==> src/rtl/cpu_regfile_sb_pkg.sv <==
// Shared types and constants for the register file with busy-bit scoreboard.
// Used by cpu_regfile_sb and cpu_regfile_sb_scoreboard.
package cpu_regfile_sb_pkg;

  localparam int DATA_W      = 32;
  localparam int ADDR_W      = 5;
  localparam int ZERO_IDX    = 0;
  localparam int READ_N_MAX  = 8;
  localparam int WRITE_N_MAX = 4;

  typedef logic [ADDR_W-1:0] reg_addr_t;
  typedef logic [DATA_W-1:0] reg_data_t;

endpackage

==> src/rtl/cpu_regfile_sb_scoreboard.sv <==
// Busy-bit scoreboard: per-register in-flight producer flags plus a registered
// count of busy entries. Priority per edge: flush > alloc > write-back clear.
module cpu_regfile_sb_scoreboard
  import cpu_regfile_sb_pkg::*;
#(
  parameter int ADDR     = ADDR_W,
  parameter int WRITE    = 1,
  parameter bit ZERO_REG = 1'b1
) (
  input  logic                       clk,
  input  logic                       reset_,
  input  logic                       alloc_,
  input  logic [ADDR-1:0]            alloc_addr,
  input  logic [WRITE-1:0]           we_,
  input  logic [WRITE-1:0][ADDR-1:0] waddr,
  input  logic                       flush_,
  output logic [(2**ADDR)-1:0]       busy,
  output logic [ADDR:0]              busy_cnt
);

  localparam int DEPTH = 2 ** ADDR;

  logic [DEPTH-1:0] r_busy;
  logic [ADDR:0]    r_cnt;
  logic [DEPTH-1:0] w_busy_nxt;
  logic [ADDR:0]    w_cnt_nxt;

  always_comb begin
    w_busy_nxt = r_busy;
    for (int i = 0; i < WRITE; i++) begin
      if (!we_[i]) w_busy_nxt[waddr[i]] = 1'b0;
    end
    // A new producer issued this cycle outlives any completing write-back.
    if (!flush_) w_busy_nxt = '0;
    else if (!alloc_) w_busy_nxt[alloc_addr] = 1'b1;
    if (ZERO_REG) w_busy_nxt[ZERO_IDX] = 1'b0;
  end

  always_comb begin
    w_cnt_nxt = '0;
    for (int j = 0; j < DEPTH; j++) begin
      w_cnt_nxt = w_cnt_nxt + {{ADDR{1'b0}}, w_busy_nxt[j]};
    end
  end

  always_ff @(posedge clk or negedge reset_) begin
    if (!reset_) begin
      r_busy <= '0;
      r_cnt  <= '0;
    end else begin
      r_busy <= w_busy_nxt;
      r_cnt  <= w_cnt_nxt;
    end
  end

  assign busy     = r_busy;
  assign busy_cnt = r_cnt;

endmodule

==> src/rtl/cpu_regfile_sb.sv <==
// Multi-port register file with integrated busy-bit scoreboard.
// Define CPU_REGFILE_BYPASS_EN to forward same-cycle write-back data to read ports.
module cpu_regfile_sb
  import cpu_regfile_sb_pkg::*;
#(
  parameter int DATA     = DATA_W,
  parameter int ADDR     = ADDR_W,
  parameter int READ     = 2,
  parameter int WRITE    = 1,
  parameter bit ZERO_REG = 1'b1
) (
  input  logic                       clk,
  input  logic                       reset_,
  input  logic [READ-1:0][ADDR-1:0]  raddr,
  output logic [READ-1:0][DATA-1:0]  rdata,
  output logic [READ-1:0]            rbusy,
  input  logic                       alloc_,
  input  logic [ADDR-1:0]            alloc_addr,
  input  logic [WRITE-1:0]           we_,
  input  logic [WRITE-1:0][ADDR-1:0] waddr,
  input  logic [WRITE-1:0][DATA-1:0] wdata,
  input  logic                       flush_,
  output logic [ADDR:0]              busy_cnt
);

  localparam int DEPTH = 2 ** ADDR;

  logic [DATA-1:0]  r_mem [DEPTH];
  logic [DEPTH-1:0] w_busy;

  cpu_regfile_sb_scoreboard #(
    .ADDR     (ADDR),
    .WRITE    (WRITE),
    .ZERO_REG (ZERO_REG)
  ) u_sb (
    .clk        (clk),
    .reset_     (reset_),
    .alloc_     (alloc_),
    .alloc_addr (alloc_addr),
    .we_        (we_),
    .waddr      (waddr),
    .flush_     (flush_),
    .busy       (w_busy),
    .busy_cnt   (busy_cnt)
  );

  // Ascending port loop: the highest-indexed port's assignment lands last.
  always_ff @(posedge clk or negedge reset_) begin
    if (!reset_) begin
      for (int k = 0; k < DEPTH; k++) r_mem[k] <= '0;
    end else begin
      for (int i = 0; i < WRITE; i++) begin
        if (!we_[i] && !(ZERO_REG && waddr[i] == ADDR'(ZERO_IDX))) begin
          r_mem[waddr[i]] <= wdata[i];
        end
      end
    end
  end

  always_comb begin
    for (int r = 0; r < READ; r++) begin
      rdata[r] = r_mem[raddr[r]];
      rbusy[r] = w_busy[raddr[r]];
`ifdef CPU_REGFILE_BYPASS_EN
      for (int i = 0; i < WRITE; i++) begin
        if (!we_[i] && waddr[i] == raddr[r]) begin
          rdata[r] = wdata[i];
          rbusy[r] = 1'b0;
        end
      end
`endif
      if (ZERO_REG && raddr[r] == ADDR'(ZERO_IDX)) begin
        rdata[r] = '0;
        rbusy[r] = 1'b0;
      end
    end
  end

endmodule
==> config.mk <==
export PLATFORM = asap7
export DESIGN_NAME = cpu_regfile_sb
export DESIGN_NICKNAME = d
export VERILOG_FILES = /design/src/rtl/cpu_regfile_sb_pkg.sv /design/src/rtl/cpu_regfile_sb_scoreboard.sv /design/src/rtl/cpu_regfile_sb.sv
export SDC_FILE = /design/constraint.sdc
export NUM_CORES = 2
export LEC_CHECK = 0
export BUFFER_PORTS_ARGS = -buffer_cell BUFx3_ASAP7_75t_R
export CORE_ASPECT_RATIO = 0.75
export CORE_MARGIN = 2
export CORE_UTILIZATION = 57
export CORNER = BC
export CTS_CLUSTER_DIAMETER = 10
export DETAILED_ROUTE_END_ITERATION = 6
export GPL_TIMING_DRIVEN = 0
export HOLD_SLACK_MARGIN = 2.0
export PLACE_DENSITY_LB_ADDON = 0.05
export SLEW_MARGIN = 40
export SYNTH_ARGS = -nofsm -noshare
export SYNTH_HDL_FRONTEND = slang
export SYNTH_HIERARCHICAL = 1
export SYNTH_MINIMUM_KEEP_SIZE = 0
export SYNTH_SLANG_ARGS = --single-unit
export TNS_END_PERCENT = 50
==> constraint.sdc <==
# times in ps, capacitances in fF
create_clock -name clk -period 583 [get_ports clk]
set_input_delay 87.45 -clock clk [delete_from_list [all_inputs] [get_ports clk]]
set_output_delay 87.45 -clock clk [all_outputs]
set_load 1 [all_outputs]
==> impl_metrics.yaml <==
logic_synthesis:
  ys_warn_count: 33
  synthDistinctLibCells: 41
  syn_area_um2: 952
  syn_inst: 7220
  synth-seq-area-share_pct: 41.0
  ys_ff_latch: 1028
  syn_area_per_cell_um2: 0.132
placement:
  dpl.hpwl_um: 33000
  port_buffers: 117
  place_area_mm2: 0.00102
  placed_cells: 8702
  gp_congestion: 0.758
setup_path:
  r2r_start: "u_sb/busy[8]$_DFF_PN0_"
  worstPathArrival_ps: 624
  crit_slowest_cell: "FAx1"
  regToRegSetupSlack_ps: 65
  crit_required_ps: 653
  path_max_fanout: 8
  crit_family: "adder cells"
  crit_type: "input port to flip-flop"
  slowest_delay_ps: 47
  path_cells: "BUFx3 -> BUFx2 -> NOR2x1 -> AND2x2 -> AO21x1 -> AOI21x1 -> FAx1 -> INVx1 -> FAx1 -> INVx1 -> FAx1 -> INVx1 -> FAx1 -> INVx1 -> FAx1 -> INVx1 -> FAx1 -> INVx1 -> FAx1 -> INVx1 -> FAx1 -> FAx1 -> XNOR2x2 -> XNOR2x2"
  path_common_cell: "FAx1"
  startpoint_type: "input port"
  critPathBufInv: 9
  r2r-end: "u_sb/busy_cnt[3]$_DFF_PN0_"
  worst_setup_path_end_kind: "flip-flop"
  rr_worst_depth: 20
power_and_ir_drop:
  vdd_drop_max_mv: 5.29
  leakage_nw: 534
  power_density_mw_per_mm2: 9030
cells_and_area:
  mostFrequentLayoutCell: "AO21x1"
  drive_above_1_share_pct: 27.0
  n_antenna_cell: 0
  fillers: 9099
  instances_no_fill: 8807
  syn2layout_area_growth_pct: 10.6
  layout_common_cells: "AO21x1, DFFASRHQNx1, TIEHIx1"
  design_area_mm2: 0.00105
  nets: 8520
sta:
  setup_viol: 0
  fin_skew_ps: 6.17
  timing.hold.ws_ps: 16.5
  max_freq_mhz: 1800
  tightestPinTransition_ps: 248
  slew_headroom_pct: 22.3
  rsz0062_at_grt: "false"
  fin_setup_tns_ps: 0
  drv_slew: 0
  hold_viol_final: 0
  post-route-period-util_pct: 95.1
  min_period_ps: 555
routing:
  totalWireLength_um: 42800
  wl_m4_um: 11500
  drt_first_iter_violations: 3621
  via_count: 88300
  routedWlPerCell_um: 4.86
  first_pass_iters: 7
  m3_length_um: 16700
  viasPerCell: 10.0
  remaining_drc_errors: 1
  ant_nets: 0
  wl_m2_um: 10400
floorplan:
  die-area_mm2: 0.00202
  die_x_um: 51.2
  die_h_um: 39.4
  rows: 130
  start_util_pct: 57.6
  ioPinCount: 129
  core_area_mm2: 0.00165
clocking:
  root_buffer: "BUFx16f"
  cts_resized: 0
  cts_made_buffers: 54
  cts_tree: "done"
  clk_latency_ps: 84
  path_clk_slew_ps: 19
  htree_num_levels: 2
  clock_path_buffers: 3
  cts.sinks: 1028
hold_path:
  hold_path_class: "input port to asynchronous set/reset pin"
global_route:
  grt_overflow: 0
  grt_pass1_wl_um: 54800
  grt_pass1_vias: 69400
  grt_max_degree: 103
  grtUsageTotal_pct: 24.1
outcome:
  run_status: "complete, but fails checks"
  failed_checks: "design-rule violations"
flow_run:
  maxCapViolations: 0
[where the power goes]
group / switching (mW) / internal, mW / leakage, nW
clock: 1.06 / 1.37 / 28.9
sequential: 0.728 / 3.24 / 123
combinational: 1.52 / 1.58 / 381
[Yosys cell counts]
cell type	count	area [um2]
AOI22x1	33	4.81
BUFx6f	8	1.17
XNOR2x2	3	0.481
AO221x1	73	10.6
AND4x1	1	0.102
INVx3	1	0.0729
OR5x1	1	0.117
OAI21x1	38	4.43
NAND2x1	861	75.3
AOI221x1	27	5.51
INVx1	525	23.0
TIELOx1	1	0.0437
BUFx2	640	46.7
AO33x2	31	4.52
OR3x1	69	6.04
AO22x1	9	1.18
OR4x1	12	1.22
OA221x2	32	7.46
AOI21x1	30	3.50
TIEHIx1	2	0.0875
DFFASRHQNx1	1028	390
OR2x4	3	0.350
AND3x1	119	10.4
AOI211x1	19	3.32
BUFx4f	5	0.583
AO21x1	1280	112
BUFx3	77	6.74
INVx2	9	0.525
XOR2x2	3	0.481
AO21x2	1	0.102
AND4x2	3	0.350
NOR2x1	978	85.6
OA21x2	279	28.5
OA211x2	605	70.6
AO32x1	31	3.62
OA33x2	93	13.6
OR2x2	54	4.72
FAx1	24	4.90
AND2x2	206	18.0
MAJx2	1	0.131
OA31x2	5	1.09
[metal layers]
layer	share of wire (%)	global-route usage, %
M3	39	39.7
M6	2.6	3.08
M2	24	47.7
M5	6.9	9.53
M7	0.28	0.466
M4	27	22.7
[final cells by class]
type | count | area, um2 | area share, %
multi-input combinational | 4924 | 483 | 45.9
sequential | 1028 | 390 | 37.0
buffer | 730 | 55.2 | 5.24
tie | 1030 | 45.1 | 4.28
clock buffer | 70 | 25.9 | 2.46
inverter | 535 | 23.6 | 2.24
timing repair buffer | 136 | 16.2 | 1.54
tap | 326 | 9.51 | 0.903
clock inverter | 28 | 4.52 | 0.429
[flip-flops by register name, summed over array words and instances (netlist names)]
signal	flops
u_sb/busy_cnt	5
u_sb/busy	31
r_mem	992
[repair_timing]
item | 4_1_cts | 5_1_grt
setup buffers | 0 | 0
endpoints found under the hold margin | 29 | 0
endpoints found under the setup margin | 0 | 0
hold buffers | 1 | 0
[cells by family after synthesis]
| group | Yosys count | synth area share, % |
|---|---|---|
| AOI/OAI and AO/OA | 2586 | 28.9 |
| and+or+nand+nor | 2307 | 21.3 |
| buffers and inverters | 1265 | 8.27 |
| DFF | 1028 | 41.0 |
| adders and majority gates | 25 | 0.529 |
| xor gates and xnor gates | 6 | 0.101 |
| other | 3 | 0.0138 |
[through the flow]
step                utilization (%)  power [mW]  setup slack, ps
floorplan                         -        6.31            0.656
global placement               61.5        7.07             -593
global route                   63.7        9.60             5.52
CTS                            63.6        9.34             32.1
finish                         63.7        9.51             28.4
detailed placement             61.7        6.98            -56.5
[worst max path at each step]
stage                                      end  depth (start not counted)     startpoint  slack (ps)
finish              u_sb/busy_cnt[3]$_DFF_PN0_                         24       waddr[4]          28
floorplan           u_sb/busy_cnt[3]$_DFF_PN0_                         22  alloc_addr[4]         0.7
global route        u_sb/busy_cnt[3]$_DFF_PN0_                         24       waddr[4]           6
CTS                 u_sb/busy_cnt[3]$_DFF_PN0_                         24       waddr[4]          32
detailed placement  u_sb/busy_cnt[3]$_DFF_PN0_                         24       waddr[4]         -56
global placement       u_sb/busy[11]$_DFF_PN0_                          1         reset_        -593
Power figures use the tool's default switching activity.
